### src/rtl/usb_pkg.sv
// rtl/usb_pkg.sv - shared handshake/command encodings for the USB endpoint controller
package usb_pkg;

    typedef enum logic [1:0] {
        HS_ACK   = 2'b00,
        HS_NONE  = 2'b01,
        HS_NAK   = 2'b10,
        HS_STALL = 2'b11
    } hs_e;

    typedef enum logic [2:0] {
        OP_ARM_IN     = 3'd0,
        OP_ARM_OUT    = 3'd1,
        OP_STALL_SET  = 3'd2,
        OP_STALL_CLR  = 3'd3,
        OP_TOGGLE_RST = 3'd4
    } cmd_op_e;

    function automatic int epw_of(input int n);
        return (n <= 1) ? 1 : $clog2(n);
    endfunction

endpackage

### src/rtl/usb_ep_regs.sv
// rtl/usb_ep_regs.sv - state of one endpoint: toggle, stall, IN/OUT arming and IN length
module usb_ep_regs
    import usb_pkg::*;
#(
    parameter int MAX_PKT = 64,
    parameter int LW      = 7
) (
    input  logic          clk_i,
    input  logic          rst_ni,
    input  logic          clr_i,
    input  logic          succ_i,
    input  logic          succ_in_i,
    input  logic          succ_setup_i,
    input  logic          cmd_i,
    input  logic [2:0]    cmd_op_i,
    input  logic [LW-1:0] cmd_len_i,
    output logic          toggle_o,
    output logic          stall_o,
    output logic          in_armed_o,
    output logic          out_armed_o,
    output logic [LW-1:0] in_len_o
);

    localparam logic [LW-1:0] MAX_LEN = LW'(MAX_PKT);

    logic          toggle_q, toggle_d;
    logic          stall_q, stall_d;
    logic          in_armed_q, in_armed_d;
    logic          out_armed_q, out_armed_d;
    logic [LW-1:0] in_len_q, in_len_d;

    // A completed transaction has priority; the top rejects a same-endpoint command
    always_comb begin
        toggle_d    = toggle_q;
        stall_d     = stall_q;
        in_armed_d  = in_armed_q;
        out_armed_d = out_armed_q;
        in_len_d    = in_len_q;
        if (succ_i) begin
            if (succ_setup_i) begin
                toggle_d    = 1'b1;
                stall_d     = 1'b0;
                out_armed_d = 1'b0;
            end else begin
                toggle_d = !toggle_q;
                if (succ_in_i) begin
                    in_armed_d = 1'b0;
                end else begin
                    out_armed_d = 1'b0;
                end
            end
        end else if (cmd_i) begin
            case (cmd_op_e'(cmd_op_i))
                OP_ARM_IN: begin
                    in_armed_d = 1'b1;
                    in_len_d   = (cmd_len_i > MAX_LEN) ? MAX_LEN : cmd_len_i;
                end
                OP_ARM_OUT:    out_armed_d = 1'b1;
                OP_STALL_SET:  stall_d = 1'b1;
                OP_STALL_CLR: begin
                    stall_d  = 1'b0;
                    toggle_d = 1'b0;
                end
                OP_TOGGLE_RST: toggle_d = 1'b0;
                default: ;
            endcase
        end
        if (clr_i) begin
            toggle_d    = 1'b0;
            stall_d     = 1'b0;
            in_armed_d  = 1'b0;
            out_armed_d = 1'b0;
            in_len_d    = '0;
        end
    end

    always_ff @(posedge clk_i or negedge rst_ni) begin
        if (!rst_ni) begin
            toggle_q    <= 1'b0;
            stall_q     <= 1'b0;
            in_armed_q  <= 1'b0;
            out_armed_q <= 1'b0;
            in_len_q    <= '0;
        end else begin
            toggle_q    <= toggle_d;
            stall_q     <= stall_d;
            in_armed_q  <= in_armed_d;
            out_armed_q <= out_armed_d;
            in_len_q    <= in_len_d;
        end
    end

    assign toggle_o    = toggle_q;
    assign stall_o     = stall_q;
    assign in_armed_o  = in_armed_q;
    assign out_armed_o = out_armed_q;
    assign in_len_o    = in_len_q;

endmodule

### src/rtl/usb_ep_ctrl.sv
// rtl/usb_ep_ctrl.sv - USB device endpoint controller: handshakes, packet buffer access, app commands/events
module usb_ep_ctrl
    import usb_pkg::*;
#(
    parameter int NUM_EP  = 4,
    parameter int MAX_PKT = 64,
    localparam int EPW    = epw_of(NUM_EP),
    localparam int BAW    = $clog2(MAX_PKT),
    localparam int LW     = BAW + 1
) (
    input  logic               clk_48,
    input  logic               rst_n,
    input  logic               usb_rst,
    input  logic               transaction_active,
    input  logic [3:0]         endpoint,
    input  logic               direction_in,
    input  logic               setup,
    input  logic               success,
    input  logic               data_strobe,
    input  logic [7:0]         data_out,
    output logic               data_toggle,
    output logic [1:0]         handshake,
    output logic [7:0]         data_in,
    output logic               data_in_valid,
    output logic [EPW+BAW-1:0] ram_addr,
    output logic               ram_we,
    output logic [7:0]         ram_wdata,
    input  logic [7:0]         ram_rdata,
    input  logic               cmd_valid,
    input  logic [2:0]         cmd_op,
    input  logic [3:0]         cmd_ep,
    input  logic [LW-1:0]      cmd_len,
    output logic               cmd_err,
    input  logic [NUM_EP-1:0]  ep_enable,
    output logic               evt_valid,
    output logic [3:0]         evt_ep,
    output logic               evt_in,
    output logic               evt_setup,
    output logic [LW-1:0]      evt_len,
    output logic               evt_ovf
);

    localparam logic [4:0]    NUM_EP_L = 5'(NUM_EP);
    localparam logic [LW-1:0] MAX_LEN  = LW'(MAX_PKT);

    logic [NUM_EP-1:0] tog_v, stall_v, in_armed_v, out_armed_v;
    logic [LW-1:0]     in_len_v [NUM_EP];

    logic               ta_q;
    logic               abort_q, abort_d;
    logic [LW-1:0]      idx_q, idx_d;
    logic               ovf_q, ovf_d;
    logic               we_q, we_d;
    logic [EPW+BAW-1:0] waddr_q, waddr_d;
    logic [7:0]         wdata_q, wdata_d;
    logic               cmd_err_q, cmd_err_d;
    logic               evt_valid_q, evt_valid_d;
    logic [3:0]         evt_ep_q, evt_ep_d;
    logic               evt_in_q, evt_in_d;
    logic               evt_setup_q, evt_setup_d;
    logic [LW-1:0]      evt_len_q, evt_len_d;
    logic               evt_ovf_q, evt_ovf_d;

    logic [EPW-1:0] ep_sel;
    logic           ep_ok, is_in;
    logic           cur_tog, cur_stall, cur_in_armed, cur_out_armed;
    logic [LW-1:0]  cur_in_len;
    hs_e            hs;
    logic           rise, full, strobe_ok, ovf_cur, ovf_nxt;
    logic [LW-1:0]  idx_cur, idx_nxt;
    logic           succ_apply, cmd_bad, cmd_accept;

    always_comb begin
        ep_sel        = endpoint[EPW-1:0];
        ep_ok         = ({1'b0, endpoint} < NUM_EP_L) && ep_enable[ep_sel];
        is_in         = direction_in && !setup;
        cur_tog       = 1'b0;
        cur_stall     = 1'b0;
        cur_in_armed  = 1'b0;
        cur_out_armed = 1'b0;
        cur_in_len    = '0;
        if (ep_ok) begin
            cur_tog       = tog_v[ep_sel];
            cur_stall     = stall_v[ep_sel];
            cur_in_armed  = in_armed_v[ep_sel];
            cur_out_armed = out_armed_v[ep_sel];
            cur_in_len    = in_len_v[ep_sel];
        end
        if (!ep_ok) begin
            hs = HS_NONE;
        end else if (setup) begin
            hs = HS_ACK;
        end else if (cur_stall) begin
            hs = HS_STALL;
        end else if (is_in) begin
            hs = cur_in_armed ? HS_ACK : HS_NAK;
        end else begin
            hs = cur_out_armed ? HS_ACK : HS_NAK;
        end
    end

    // The rising edge of transaction_active restarts the byte index in the same cycle
    always_comb begin
        rise       = transaction_active && !ta_q;
        idx_cur    = rise ? '0 : idx_q;
        ovf_cur    = rise ? 1'b0 : ovf_q;
        full       = (idx_cur == MAX_LEN);
        strobe_ok  = data_strobe && transaction_active && ep_ok && !abort_q;
        idx_nxt    = idx_cur + {{(LW-1){1'b0}}, (strobe_ok && !full)};
        ovf_nxt    = ovf_cur || (strobe_ok && full && !is_in);
        succ_apply = success && !abort_q && (hs == HS_ACK);
        cmd_bad    = cmd_valid && (({1'b0, cmd_ep} >= NUM_EP_L) ||
                     ((transaction_active || success) && (cmd_ep == endpoint)));
        cmd_accept = cmd_valid && !cmd_bad;

        abort_d     = abort_q && transaction_active;
        idx_d       = idx_nxt;
        ovf_d       = ovf_nxt;
        we_d        = strobe_ok && !is_in && !full;
        waddr_d     = {ep_sel, idx_cur[BAW-1:0]};
        wdata_d     = data_out;
        cmd_err_d   = cmd_bad;
        evt_valid_d = succ_apply;
        evt_ep_d    = evt_ep_q;
        evt_in_d    = evt_in_q;
        evt_setup_d = evt_setup_q;
        evt_len_d   = evt_len_q;
        evt_ovf_d   = evt_ovf_q;
        if (succ_apply) begin
            evt_ep_d    = endpoint;
            evt_in_d    = is_in;
            evt_setup_d = setup;
            evt_len_d   = is_in ? cur_in_len : idx_nxt;
            evt_ovf_d   = ovf_nxt;
        end
        if (usb_rst) begin
            abort_d     = transaction_active;
            idx_d       = '0;
            ovf_d       = 1'b0;
            we_d        = 1'b0;
            cmd_err_d   = 1'b0;
            evt_valid_d = 1'b0;
            evt_ep_d    = '0;
            evt_in_d    = 1'b0;
            evt_setup_d = 1'b0;
            evt_len_d   = '0;
            evt_ovf_d   = 1'b0;
        end
    end

    // abort_q resets high so a transaction already in flight at reset release never completes
    always_ff @(posedge clk_48 or negedge rst_n) begin
        if (!rst_n) begin
            ta_q        <= 1'b0;
            abort_q     <= 1'b1;
            idx_q       <= '0;
            ovf_q       <= 1'b0;
            we_q        <= 1'b0;
            waddr_q     <= '0;
            wdata_q     <= '0;
            cmd_err_q   <= 1'b0;
            evt_valid_q <= 1'b0;
            evt_ep_q    <= '0;
            evt_in_q    <= 1'b0;
            evt_setup_q <= 1'b0;
            evt_len_q   <= '0;
            evt_ovf_q   <= 1'b0;
        end else begin
            ta_q        <= transaction_active;
            abort_q     <= abort_d;
            idx_q       <= idx_d;
            ovf_q       <= ovf_d;
            we_q        <= we_d;
            waddr_q     <= waddr_d;
            wdata_q     <= wdata_d;
            cmd_err_q   <= cmd_err_d;
            evt_valid_q <= evt_valid_d;
            evt_ep_q    <= evt_ep_d;
            evt_in_q    <= evt_in_d;
            evt_setup_q <= evt_setup_d;
            evt_len_q   <= evt_len_d;
            evt_ovf_q   <= evt_ovf_d;
        end
    end

    for (genvar i = 0; i < NUM_EP; i++) begin : g_ep
        localparam logic [3:0] EP_ID = 4'(i);
        usb_ep_regs #(
            .MAX_PKT (MAX_PKT),
            .LW      (LW)
        ) u_regs (
            .clk_i        (clk_48),
            .rst_ni       (rst_n),
            .clr_i        (usb_rst),
            .succ_i       (succ_apply && (endpoint == EP_ID)),
            .succ_in_i    (is_in),
            .succ_setup_i (setup),
            .cmd_i        (cmd_accept && (cmd_ep == EP_ID)),
            .cmd_op_i     (cmd_op),
            .cmd_len_i    (cmd_len),
            .toggle_o     (tog_v[i]),
            .stall_o      (stall_v[i]),
            .in_armed_o   (in_armed_v[i]),
            .out_armed_o  (out_armed_v[i]),
            .in_len_o     (in_len_v[i])
        );
    end

    assign handshake     = hs;
    assign data_toggle   = ep_ok && !setup && cur_tog;
    assign data_in       = ram_rdata;
    assign data_in_valid = transaction_active && ep_ok && is_in && cur_in_armed &&
                           !cur_stall && (idx_cur < cur_in_len);
    assign ram_addr      = we_q ? waddr_q : {ep_sel, idx_cur[BAW-1:0]};
    assign ram_we        = we_q;
    assign ram_wdata     = wdata_q;
    assign cmd_err       = cmd_err_q;
    assign evt_valid     = evt_valid_q;
    assign evt_ep        = evt_ep_q;
    assign evt_in        = evt_in_q;
    assign evt_setup     = evt_setup_q;
    assign evt_len       = evt_len_q;
    assign evt_ovf       = evt_ovf_q;

endmodule
### config.mk
export PLATFORM = asap7
export DESIGN_NAME = usb_ep_ctrl
export DESIGN_NICKNAME = d
export VERILOG_FILES = /design/src/rtl/usb_pkg.sv /design/src/rtl/usb_ep_regs.sv /design/src/rtl/usb_ep_ctrl.sv
export SDC_FILE = /design/constraint.sdc
export NUM_CORES = 1
export LEC_CHECK = 0
export ABC_AREA = 1
export ABC_CLOCK_PERIOD_IN_PS = 1400
export BUFFER_PORTS_ARGS = -buffer_cell BUFx4_ASAP7_75t_R
export CORE_UTILIZATION = 45
export CORNER = WC
export DETAILED_ROUTE_END_ITERATION = 16
export GPL_ROUTABILITY_DRIVEN = 0
export PLACE_DENSITY = 0.66
export SLEW_MARGIN = 20
export SYNTH_ARGS = -nofsm -noshare
export SYNTH_HDL_FRONTEND = slang
export SYNTH_HIERARCHICAL = 1
export SYNTH_MINIMUM_KEEP_SIZE = 0
export SYNTH_SLANG_ARGS = --single-unit
### constraint.sdc
# times in ps, capacitances in fF
create_clock -name clk_48 -period 1400 [get_ports clk_48]
set_clock_uncertainty 5 [all_clocks]
set_input_delay 140 -clock clk_48 [delete_from_list [all_inputs] [get_ports clk_48]]
set_output_delay 140 -clock clk_48 [all_outputs]
set_load 2 [all_outputs]
# Word level (Yosys, flattened, before mapping)
# Cells that the tools add are included.
[op_classes] bitwise_logic=1 n_lt_le_gt_ge=6 n_eq_ne=32 multipliers=0 addsub=1 reduce_logical=97 n_shift=0 muxes=119 n_div=0
[ops] op="$mux 7" count=22
[ops] op="$mux 1" count=81
[ops] op="$reduce_bool 3->1" count=16
[ops] op="$ne 3x3->1 const B" count=12
[ops] op="$reduce_and 3->1" count=12
[ops] op="$logic_and 1x1->1" count=32
[ops] op="$eq 4x2->1 const B" count=4
[ops] op="$ne 4x4->1 const B" count=4
[ops] op="$reduce_and 4->1" count=4
[ops] op="$reduce_bool 4->1" count=4
[ops] op="$bmux 7 s2" count=1
[ops] op="$mux 2" count=6
[ops] op="$reduce_bool 2->1" count=6
[ops] op="$logic_not 1->1" count=11
[ops] op="$bmux 1 s2" count=5
[ops] op="$eq 4x1->1 const B" count=2
[ops] op="$logic_not 4->1" count=2
[ops] op="$mux 4" count=2
[ops] op="$mux 8" count=1
[ops] op="$ne 2x2->1 const B" count=4
[ops] op="$reduce_and 2->1" count=4
[ops] op="$add 7x1->7" count=1
[ops] op="$eq 7x7->1 const B" count=1
[ops] op="$gt 7x7->1 const B" count=1
[ops] op="15 further kinds" count=18
[word_totals] ff_bits=87 n_memories=0 rom_bits=0 latchBits=0 ram_bits=0

# Logic depth before layout (Yosys ltp)
# Gate-level depths: netlist of the first run.
[logic_depth] depth_word=14 ltp_mapped=16 mapped_depth_nobuf=16

# By module
# Netlist of the first run, hierarchy kept.
[modules_own_cells] module="usb_ep_ctrl" n_inst=1 area_per_inst_um2=45.373 cells_each=356 seq_area_each_um2=16.300
[modules_own_cells] module="usb_ep_regs" n_inst=4 area_per_inst_um2=11.081 cells_each=93 seq_area_each_um2=4.170

# Worst setup path after synthesis of the first run
# No wires, ideal clock.
[synth_path] kind="input -> register" start="in endpoint[1]" end="reg g_ep[1].u_regs.in_armed_q" slack_ps=763.3 required_ps=1357.9 cell_stages=14 arrival_time_ps=594.6 cell_sequence="INVx2 > NOR2x1 > AOI22x1 > NAND2x1 > NAND2x1 > NAND3x1 > NOR2x1 > AND3x1 > NOR2x1 > NAND2x1 > INVx1 > NOR2x1 > NAND2x1 > AOI21x1"
[synth_between] elab_chain_len=14 elab_cells_between_ends=37 classes_between="1 x order compare; 4 x eq/ne; 19 x mux; 13 x reduce/logical"
[synth_lines] item="start: declaration" line="usb_ep_ctrl.sv:15" source="input logic [3:0] endpoint,"
[synth_lines] item="parallel branches: the longest is 14 deep, another holds $lt 4x3->1"
[synth_lines] item="end signal: assignment" line="usb_ep_regs.sv:87" source="in_armed_q <= in_armed_d;"
[synth_lines] item="end: declaration" line="usb_ep_regs.sv:28" source="logic in_armed_q, in_armed_d;"
# Several ways; the timed one is not identified. The select of a mux whose other input is x is not followed.
# A chain may end at the register's enable or synchronous reset.

# Final worst setup path of the first run
[layout_path] start="in endpoint[1]" end="out data_in_valid"
[layout_between] elab_chain_len=8 elab_cells_between_ends=22 classes_between="2 x order compare; 12 x mux; 1 x bitwise; 7 x reduce/logical"
[layout_lines] item="parallel branches: the longest is 7 deep, another holds $lt 7x7->1"
[layout_lines] item="$logic_and 1x1->1 *" line="usb_ep_ctrl.sv:213" source="!cur_stall && (idx_cur < cur_in_len);"
[layout_lines] item="end: declaration" line="usb_ep_ctrl.sv:24" source="output logic data_in_valid,"
# Mark *: on every way between the ends. The select of a mux whose other input is x is not followed.

==> metrics.md, run 1 <==
| Metric | Value |
|---|---|
| Status | complete, no violations |
| Hold Crit Class | input port to flop |
| Wire length per cell | just under 2 µm |
| DRC Markers | 0 |
| CTS Root Cell | BUFx4 |
| M2 WL | 752 µm |
| Max VDD drop | 352.6 µV |
| Cell row count | 51 |
| Clock Power Share | ~36% |
| Path depth of the worst reg2reg path | 14 |
| Critical Path AT | between 600 and 700 ps |
| Drt via density | 6.510 |
| Post-synthesis sequential area ratio | 36.77% |
| Relative slew margins | 26.11% |
| Unique masters post-synth | 33 |
| Flop pwr share | 39.3% |
| CTS tree | done |
| Total grt overflow | 0 |
| CTS max path bufs | 2 |
| Warning count from the yosys run | 36 |
| Fillers | around 1100 |
| Most common cell in the synthesized netlist | NAND2x1 |
| Clock transition at path regs | 43 ps |
| Clk sink count | 87 |
| Antenna Nets Post-Route | 0 |
| Synth cell count leaders | NAND2x1, INVx1, DFFASRHQNx1 |
| Post-CTS Hold Fix Bufs | 0 |
| Pint | 58.86 µW |
| Total Routing Usage GR | 9.095% |
| Pwr dens | 947.9 nW/µm² |
| Net Sw Power | around 38 µW |
| Initial Utilization | about 46% |
| Die ar. | 259.8 µm² |
| Top cells by area, synth | DFFASRHQNx1, NAND2x1, INVx1 |
| M3 wire len | 931 µm |
| Ports | 92 |
| Iter 0 DRT Violations | 137 |
| First-pass GRT wire length | 3.058 mm |
| Post-layout net count | 922 |
| Core footprint | 193.3 µm² |
| Switching share of power | about two fifths |
| M4 wire len | roughly 170 µm |
| H-tree Lvls | 3 |
| Port-buffer cells | 75 |
| DIE HEIGHT | 16.12 µm |
| Worst skew pair latency | 98 ps |
| Crit path capture type | output pin |
| Post-CTS sizing | 0 |
| Share of layout cells above drive strength 1 | between 10% and 20% |
| Endpoints failing setup | 0 |
| Final Instance Area | about 100 µm² |
| FFs w/ async S/R, synth | 100.0% |
| Total number of vias | 6393 |
| Post-layout min period | 783.1 ps |
| Fin. Hold Viols | 0 |
| Antenna Cells | 0 |
| Via count of the first global-routing pass | 5994 |
| Setup TNS | 0 ps |
| Yosys reg bits | 87 |
| Share of the synthesized area in the top cell type | 36.77% |
| TritonCTS Buffers | 9 |
| Max Freq | roughly 1300 MHz |
| Largest net degree at the start of global routing | just under 60 |
| Synth area leader | DFFASRHQNx1 |
| Drt pass-1 iters | 4 |
| Postcts setup bufs | 0 |
| Critical path fanouts, max | 14 |
| Gate power share | between 20% and 30% |
| Cell Area, Placed | 101.7 µm² |
| Syn Area/Cell | 0.1232 µm² |
| Die W | 16.12 µm |
| Max Cap Viol | 0 |
| Max-slew violations | 0 |
| Hold depth | 1 |
| CP required | 1255 ps |
| Layout area overhead | 15.26% |
| WHS | 43.61 ps |
| Leakage power | roughly 1.0 µW |
| Worst-Margin Slew | 236.4 ps |
| Routed wire length | 1.903 mm |
| Final period util | 55.94% |
| Post-synthesis cell area | 89.70 µm² |
| Hpwl dp | 1.482 mm |
| Top_reg_cell synth | DFFASRHQNx1 |
| Startpoint types | input port |
| Unrepaired setup endpoints after global routing | false |
| Cells after synthesis | about 730 |
| Crit Path Class | input port to output pin |
==> layout make-up <==
| type | count | area (µm²) | area share, % |
|---|---|---|---|
| multi-input cells | 464 | 47.46 | 45.90 |
| inverters | 150 | 6.794 | 6.572 |
| clock buffers | 10 | 1.123 | 1.086 |
| tie cells | 87 | 3.805 | 3.681 |
| repair buffers | 76 | 7.727 | 7.474 |
| well taps | 102 | 2.974 | 2.877 |
| flip-flops and latches | 87 | 32.98 | 31.90 |
| clock inverters | 6 | 0.5249 | 0.5077 |
==> placed cells by master (no fill, tap or decap), types with 5 or more instances in the layout <==
| cell | n |
|---|---|
| NOR2x1 | 50 |
| OR3x1 | 9 |
| AND2x2 | 19 |
| AO22x1 | 13 |
| DFFASRHQNx1 | 87 |
| TIEHIx1 | 87 |
| AOI21x1 | 41 |
| BUFx4 | 84 |
| NOR3x1 | 7 |
| AOI22x1 | 5 |
| OR2x2 | 5 |
| OA21x2 | 6 |
| NOR2x2 | 6 |
| AND3x1 | 54 |
| AO21x1 | 25 |
| INVx1 | 136 |
| INVx2 | 12 |
| NAND3x1 | 22 |
| NAND2x1 | 139 |
| OAI21x1 | 46 |
==> power by group through the flow <==
stage / clock network, µW / registers, µW / logic [µW]
2_1_floorplan: 0 / 39.6 / 17.9
6_report: 34.9 / 38.6 / 24.5
5_1_grt: 37.0 / 38.6 / 25.9
3_5_place_dp: 0 / 39.7 / 24.4
3_3_place_gp: 0 / 39.7 / 24.2
4_1_cts: 35.3 / 38.6 / 24.5
==> flip-flops by register name, indices dropped and copies added, names as in the netlist, 4 cells and up <==
signal	count
idx_q	7
waddr_q	8
evt_len	7
g_ep.u_regs/in_armed_o	4
ram_wdata	8
g_ep.u_regs/in_len_o	28
g_ep.u_regs/stall_o	4
evt_ep	4
g_ep.u_regs/out_armed_o	4
g_ep.u_regs/toggle_o	4
==> stage by stage <==
stage	cells	util (%)	power [µW]	setup slack [ps]
after floorplan	810	-	57.47	763.3
after global placement	966	52.62	63.94	623.5
after detailed placement	966	52.62	64.15	609.3
after CTS	982	53.48	98.35	620.1
after global routing	982	53.48	101.5	598.7
final	982	53.48	98.00	616.9
==> per-layer routing <==
metal  GRT usage, %  up-vias  share of wire (%)
M1                -     2485                  -
M2            21.70     3527                 40
M3            18.15      331                 49
M4            2.265       46                9.1
M5            2.241        4                2.3
M6          0.04831        0                  0
M7                0        -                  0
==> logic make-up (layout without fill, tap and decap cells) <==
group           count (synthesis)  in the layout  share of synthesized area (%)
xor+xnor                        4              4                         0.7152
flops                          87             87                          36.77
other cells                     5             87                         0.2438
simple gates                  316            316                          33.75
compound gates                144            144                          18.45
buf+inv                       172            242                          10.08
==> critical path, stage by stage <==
cell and delay (ps):
BUFx4 54, INVx2 52, OAI21x1 31, AOI21x1 106
OAI21x1 73, AND2x2 50, OA21x2 35, AND2x2 30
AOI21x1 18, BUFx4 40
==> path summary, 6_finish.rpt <==
check	from	endpoint	slack [ps]
max in group asynchronous	rst_n	abort_q	1038
worst min register to register	g_ep[2].u_regs/out_armed_o	g_ep[2].u_regs/out_armed_o	80
min in group asynchronous	rst_n	waddr_q[4]	65
worst min-delay path	data_out[1]	ram_wdata[1]	44
worst max-delay path	endpoint[1]	data_in_valid	617
worst max register to register	g_ep[0].u_regs/in_armed_o	g_ep[3].u_regs/in_armed_o	791
Power figures use the tool's default switching activity.
==> run 2: changes to the inputs <==
Settings changed: ABC_CLOCK_PERIOD_IN_PS 1400 to 657, PLACE_DENSITY 0.66 to 0.69.
Clock period 1400 ps to 657 ps, I/O delays scaled along.
==> run 2 against run 1 <==
Flip-flop and latch count did not move. Via count rose by 1.2%. Final cell count rose by 3.9%. Critical path type unchanged. Critical endpoint unchanged. Non-clock buffer count rose by 38. Register-to-register slack got worse by 730 ps. Routed wire length fell by 2.1%. Clock power rose by 110%. Sequential share of layout area fell by 0.98 points.
==> metrics.md, run 2 (synthesis results as in run 1) <==
| Metric | Value |
|---|---|
| Max Cap Viol | 0 |
| CTS Root Cell | BUFx4 |
| Switching share of power | 38.70% |
| H-tree Lvls | 3 |
| Crit path capture type | output pin |
| Net Sw Power | 81.68 µW |
| DIE HEIGHT | between 15 and 20 µm |
| Pint | 128.3 µW |
| Ports | between 90 and 100 |
| CP Capture Point | data_in_valid |
| Routed wire length | 1.863 mm |
| Leakage power | approximately 1.1 µW |
| Max Freq | between 1500 and 2000 MHz |
| Critical R2R Capture | g_ep[3].u_regs/in_armed_o |
| Largest net degree at the start of global routing | 63 |
| Hold Crit Class | input port to asynchronous set/reset pin |
| M4 wire len | 155 µm |
| Status | complete, no violations |
| CTS tree | done |
| Path depth of the worst reg2reg path | 14 |
| Core footprint | 193.3 µm² |
| Critical Path AT | 562 ps |
| Hpwl dp | 1.449 mm |
| Layout area overhead | 18.92% |
| CTS max path bufs | 2 |
| Port-buffer cells | 75 |
| Max VDD drop | 731.8 µV |
| Critical path fanouts, max | 20 |
| Drt pass-1 iters | 6 |
| Via count of the first global-routing pass | 5974 |
| Final Non-Filler Cells | 1020 |
| Startpoint types | input port |
| Flop pwr share | 38.8% |
| Clock transition at path regs | around 43 ps |
| Total grt overflow | 0 |
| Antenna Nets Post-Route | 0 |
| Worst skew pair latency | just under 100 ps |
| M3 wire len | 905 µm |
| DRC Markers | 0 |
| Max FFs per register | 28 |
| Wire length per cell | 1.826 µm |
| CP Launch Point | endpoint[0] |
| Endpoints failing setup | 0 |
| M2 WL | about 760 µm |
| Pwr dens | slightly below 2000 nW/µm² |
| Total number of vias | around 6500 |
| Share of layout cells above drive strength 1 | roughly a fifth |
| TritonCTS Buffers | 9 |
| Clock Power Share | 35.2% |
| Post-layout min period | 632.2 ps |
| Setup TNS | 0 ps |
| Relative slew margins | 32.78% |
| Cell row count | 51 |
| Die ar. | 259.8 µm² |
| Clk sink count | 87 |
| Total Routing Usage GR | 8.864% |
| Drt via density | around 6.3 |
| Unrepaired setup endpoints after global routing | false |
| Flop2flop setup slack | approximately 61 ps |
| Initial Utilization | 46.40% |
| Antenna Cells | 0 |
| Most common cell after layout, fill and taps aside | NAND2x1 |
| Worst-Margin Slew | 215.1 ps |
| Crit Path Class | input port to output pin |
| Inst Count DP | 980 |
| CP required | 586 ps |
| Gate power share | 26.0% |
| Final period util | 96.23% |
| First-pass GRT wire length | 2.974 mm |
| Die W | 16.12 µm |
| Most frequent cells in the layout | NAND2x1, INVx1, DFFASRHQNx1, TIEHIx1, BUFx4 |
| Post-layout net count | 960 |
| Fin. Hold Viols | 0 |
| Critical register-to-register path startpoint | g_ep[0].u_regs/in_armed_o |
| Max-slew violations | 0 |
| Iter 0 DRT Violations | 132 |
-- run 2: worst min path at each step --
stage / startpoint / endpoint / cells past startpoint
final: rst_n / waddr_q[0] / 3
after global routing: transaction_active / ta_q / 2
after CTS: rst_n / ram_wdata[4] / 1
after detailed placement: data_out[0] / ram_wdata[0] / 1
after global placement: data_out[2] / ram_wdata[2] / 1
after floorplan: rst_n / abort_q / 0
-- run 2: stage by stage --
stage / utilization, % / cell area, µm² / hold slack, ps / worst slack (ps) / total power (µW)
3_5_place_dp: 53.16 / 102.8 / 79.29 / 14.27 / 136.7
3_3_place_gp: 53.16 / 102.8 / 79.17 / 27.83 / 136.4
6_report: 55.17 / 106.7 / 6.696 / 24.77 / 211.0
2_1_floorplan: - / 93.28 / 17.86 / 94.59 / 121.5
4_1_cts: 54.77 / 105.9 / 3.916 / 24.86 / 210.6
5_1_grt: 55.17 / 106.7 / 1.530 / 4.828 / 218.4
-- run 2: worst max-delay path: stages --
cell	delay, ps
BUFx2	19
BUFx4	61
NAND2x1	31
INVx1	20
OAI21x1	17
AOI21x1	54
BUFx2	75
OAI21x1	46
AND2x2	42
OA21x2	35
AND2x2	30
AOI21x1	20
BUFx4	41
-- run 2: final cells by class --
| type | instances | area (µm²) |
|---|---|---|
| fillers | 1093 | 86.66 |
| multi-input cells | 464 | 47.46 |
| flip-flops and latches | 87 | 32.98 |
| repair buffers | 114 | 11.01 |
| inverters | 150 | 6.794 |
| tie cells | 87 | 3.805 |
| well taps | 102 | 2.974 |
| clock buffers | 10 | 1.123 |
| clock inverters | 6 | 0.5249 |
-- run 2: layer usage --
metal	vias to the layer above	share of wire [%]	track usage, %
M6	0	0	0.04831
M1	2561	-	-
M7	-	0	0
M4	55	8.3	1.800
M2	3535	41	21.63
M3	315	49	17.58
M5	4	2.5	2.195
-- run 2: timing repair --
item	CTS	global route
gates resized for setup	0	0
hold buffers	20	2
hold endpoints to repair	12	34
setup buffers	0	0
-- run 2: power by group through the flow --
stage          sequential (µW)  combinational [µW]  clock (µW)
2_1_floorplan             84.2                37.3           0
6_report                  81.9                54.9        74.2
3_5_place_dp              84.5                52.2           0
5_1_grt                   82.1                58.1        78.2
3_3_place_gp              84.4                52.0           0
4_1_cts                   82.0                53.9        74.7
==> run 3: changes to the inputs <==
Settings changed: SETUP_SLACK_MARGIN from default to 50.0.
==> run 3 against run 2 <==
Final area rose by 0.23%. Combinational power about the same. Worst setup slack gained 36 ps. Routed wire length about the same. Largest cell class unchanged.
==> metrics.md, run 3 (synthesis results as in run 1) <==
| Metric | Value |
|---|---|
| Max Freq | 1677 MHz |
| Fillers | 1090 |
| DRC Markers | 0 |
| CTS Root Cell | BUFx4 |
| CTS tree | done |
| Initial Utilization | around 46% |
| Most crowded layer after global routing | M2 |
| Clk sink count | 87 |
| Drt pass-1 iters | 4 |
| Ports | 92 |
| WHS | 6.804 ps |
| Buffer and inverter count on the worst path | 5 |
| Antenna Nets Post-Route | 0 |
| CP required | 586 ps |
| Most common cell after layout, fill and taps aside | NAND2x1 |
| Die W | 16.12 µm |
| Worst slack at placement | 14.27 ps |
| Final period util | 90.74% |
| M4 wire len | between 150 and 200 µm |
| Startpoint types | input port |
| Cell row count | between 50 and 60 |
| Delay of the slowest critical-path stage | 64 ps |
| Clock transition at path regs | between 40 and 50 ps |
| Fin. Hold Viols | 0 |
| Worst-Margin Slew | 215.1 ps |
| Relative slew margins | 32.80% |
| Setup TNS | 0 ps |
| TritonCTS Buffers | 9 |
| M2 usage in global routing | 21.63% |
| Share of layout cells above drive strength 1 | around a fifth |
| Pwr dens | 1974 nW/µm² |
| M3 Use GR | 17.58% |
| Most frequent cells in the layout | NAND2x1, INVx1, DFFASRHQNx1, TIEHIx1, BUFx4 |
| Drt via density | 6.366 |
| M2 WL | 754 µm |
| Core footprint | 193.3 µm² |
| Worst skew pair latency | 98 ps |
| Layout area overhead | 19.20% |
| Crit-path leading delay family | buffers and inverters |
| Via count of the first global-routing pass | 5973 |
| Unrepaired setup endpoints after global routing | true |
| Antenna Cells | 0 |
| Total number of vias | 6506 |
| Routed wire length | between 1.5 and 2 mm |
| Max VDD drop | 730.1 µV |
| Status | complete, no violations |
| CTS max path bufs | 2 |
| Port-buffer cells | 75 |
| Crit Path Class | input port to output pin |
| CP max-delay cell | BUFx3 |
| Max-slew violations | 0 |
| Max Cap Viol | 0 |
| First-pass GRT wire length | ~3 mm |
| Die ar. | 259.8 µm² |
| Critical path, cell by cell | BUFx2 > BUFx4 > INVx2 > OAI21x1 > AOI21x1 > BUFx3 > OAI21x1 > AND2x2 > OA21x2 > AND2x2 > AOI21x1 > BUFx4 |
| Post-layout min period | 596.1 ps |
| Max FFs per register | 28 |
| M3 wire len | 907 µm |
| Critical Path AT | about 530 ps |
| Critical path fanouts, max | 11 |
| Crit path capture type | output pin |
| Wire length per cell | 1.824 µm |
| DIE HEIGHT | approximately 16 µm |
| Endpoints failing setup | 0 |
| Total Routing Usage GR | 8.864% |
| Grt M4 use | 1.800% |
| Iter 0 DRT Violations | 127 |
| Hpwl dp | 1.449 mm |
| Slack of the critical path | 60.86 ps |
| Leakage power | approximately 1.1 µW |
| Largest net degree at the start of global routing | 63 |
| Hold Crit Class | input port to asynchronous set/reset pin |
| Post-layout net count | 962 |
| H-tree Lvls | 3 |
| Total grt overflow | 0 |
==> run 3: cell count changes in the layout (fill, tap and decap cells not counted), sizes merged <==
cell / change
BUF: +2
==> run 3: cell type report <==
cell class              count  area, µm²  area share (%)
multi-input cells         464      47.55           44.47
flip-flops and latches     87      32.98           30.85
repair buffers            116      11.17           10.45
inverters                 150      6.794           6.355
tie cells                  87      3.805           3.559
well taps                 102      2.974           2.782
clock buffers              10      1.123           1.050
clock inverters             6     0.5249          0.4909
==> run 3: layer usage <==
metal / up-vias / part of all wire, %
M6: 0 / 0
M3: 337 / 49
M7: - / 0
M4: 51 / 8.4
M5: 4 / 2.4
M2: 3549 / 40
M1: 2565 / -
==> run 3: where the power goes <==
part           switching [µW]  internal (µW)
combinational            34.3           19.9
clock                    45.7           28.2
sequential               1.48           80.3
==> run 3: through the flow <==
step | cells | total power [µW] | instance area (µm²) | util, %
detailed placement | 980 | 136.7 | 102.8 | 53.16
global placement | 980 | 136.4 | 102.8 | 53.16
CTS | 1016 | 210.6 | 105.9 | 54.77
global route | 1022 | 218.6 | 106.9 | 55.30
finish | 1022 | 211.0 | 106.9 | 55.30
floorplan | 810 | 121.5 | 93.28 | -
==> run 3: path summary, 6_finish.rpt <==
kind                            slack (ps)                        from                         end  cells after the start
worst max register to register          71   g_ep[0].u_regs/in_armed_o   g_ep[2].u_regs/in_armed_o                     14
worst max-delay path                    61                 endpoint[1]               data_in_valid                     12
worst min-delay path                     7                       rst_n                  waddr_q[0]                      3
max in group asynchronous              476                       rst_n  g_ep[0].u_regs/in_len_o[2]                      5
worst min register to register          79  g_ep[0].u_regs/out_armed_o  g_ep[0].u_regs/out_armed_o                      1
min in group clk_48                      9          transaction_active                        ta_q                      2
==> run 3: what timing repair did <==
action / 4_1_cts / 5_1_grt
setup buffers: 0 / 2
hold endpoints to repair: 12 / 34
hold buffers: 20 / 2
setup endpoints to repair: 1 / 4
cloned: 0 / 0
resized for setup: 1 / 3
==> run 3: tightest hold or removal path: stages <==
cell and delay, ps:
BUFx2 19, BUFx4 34, BUFx16f 34
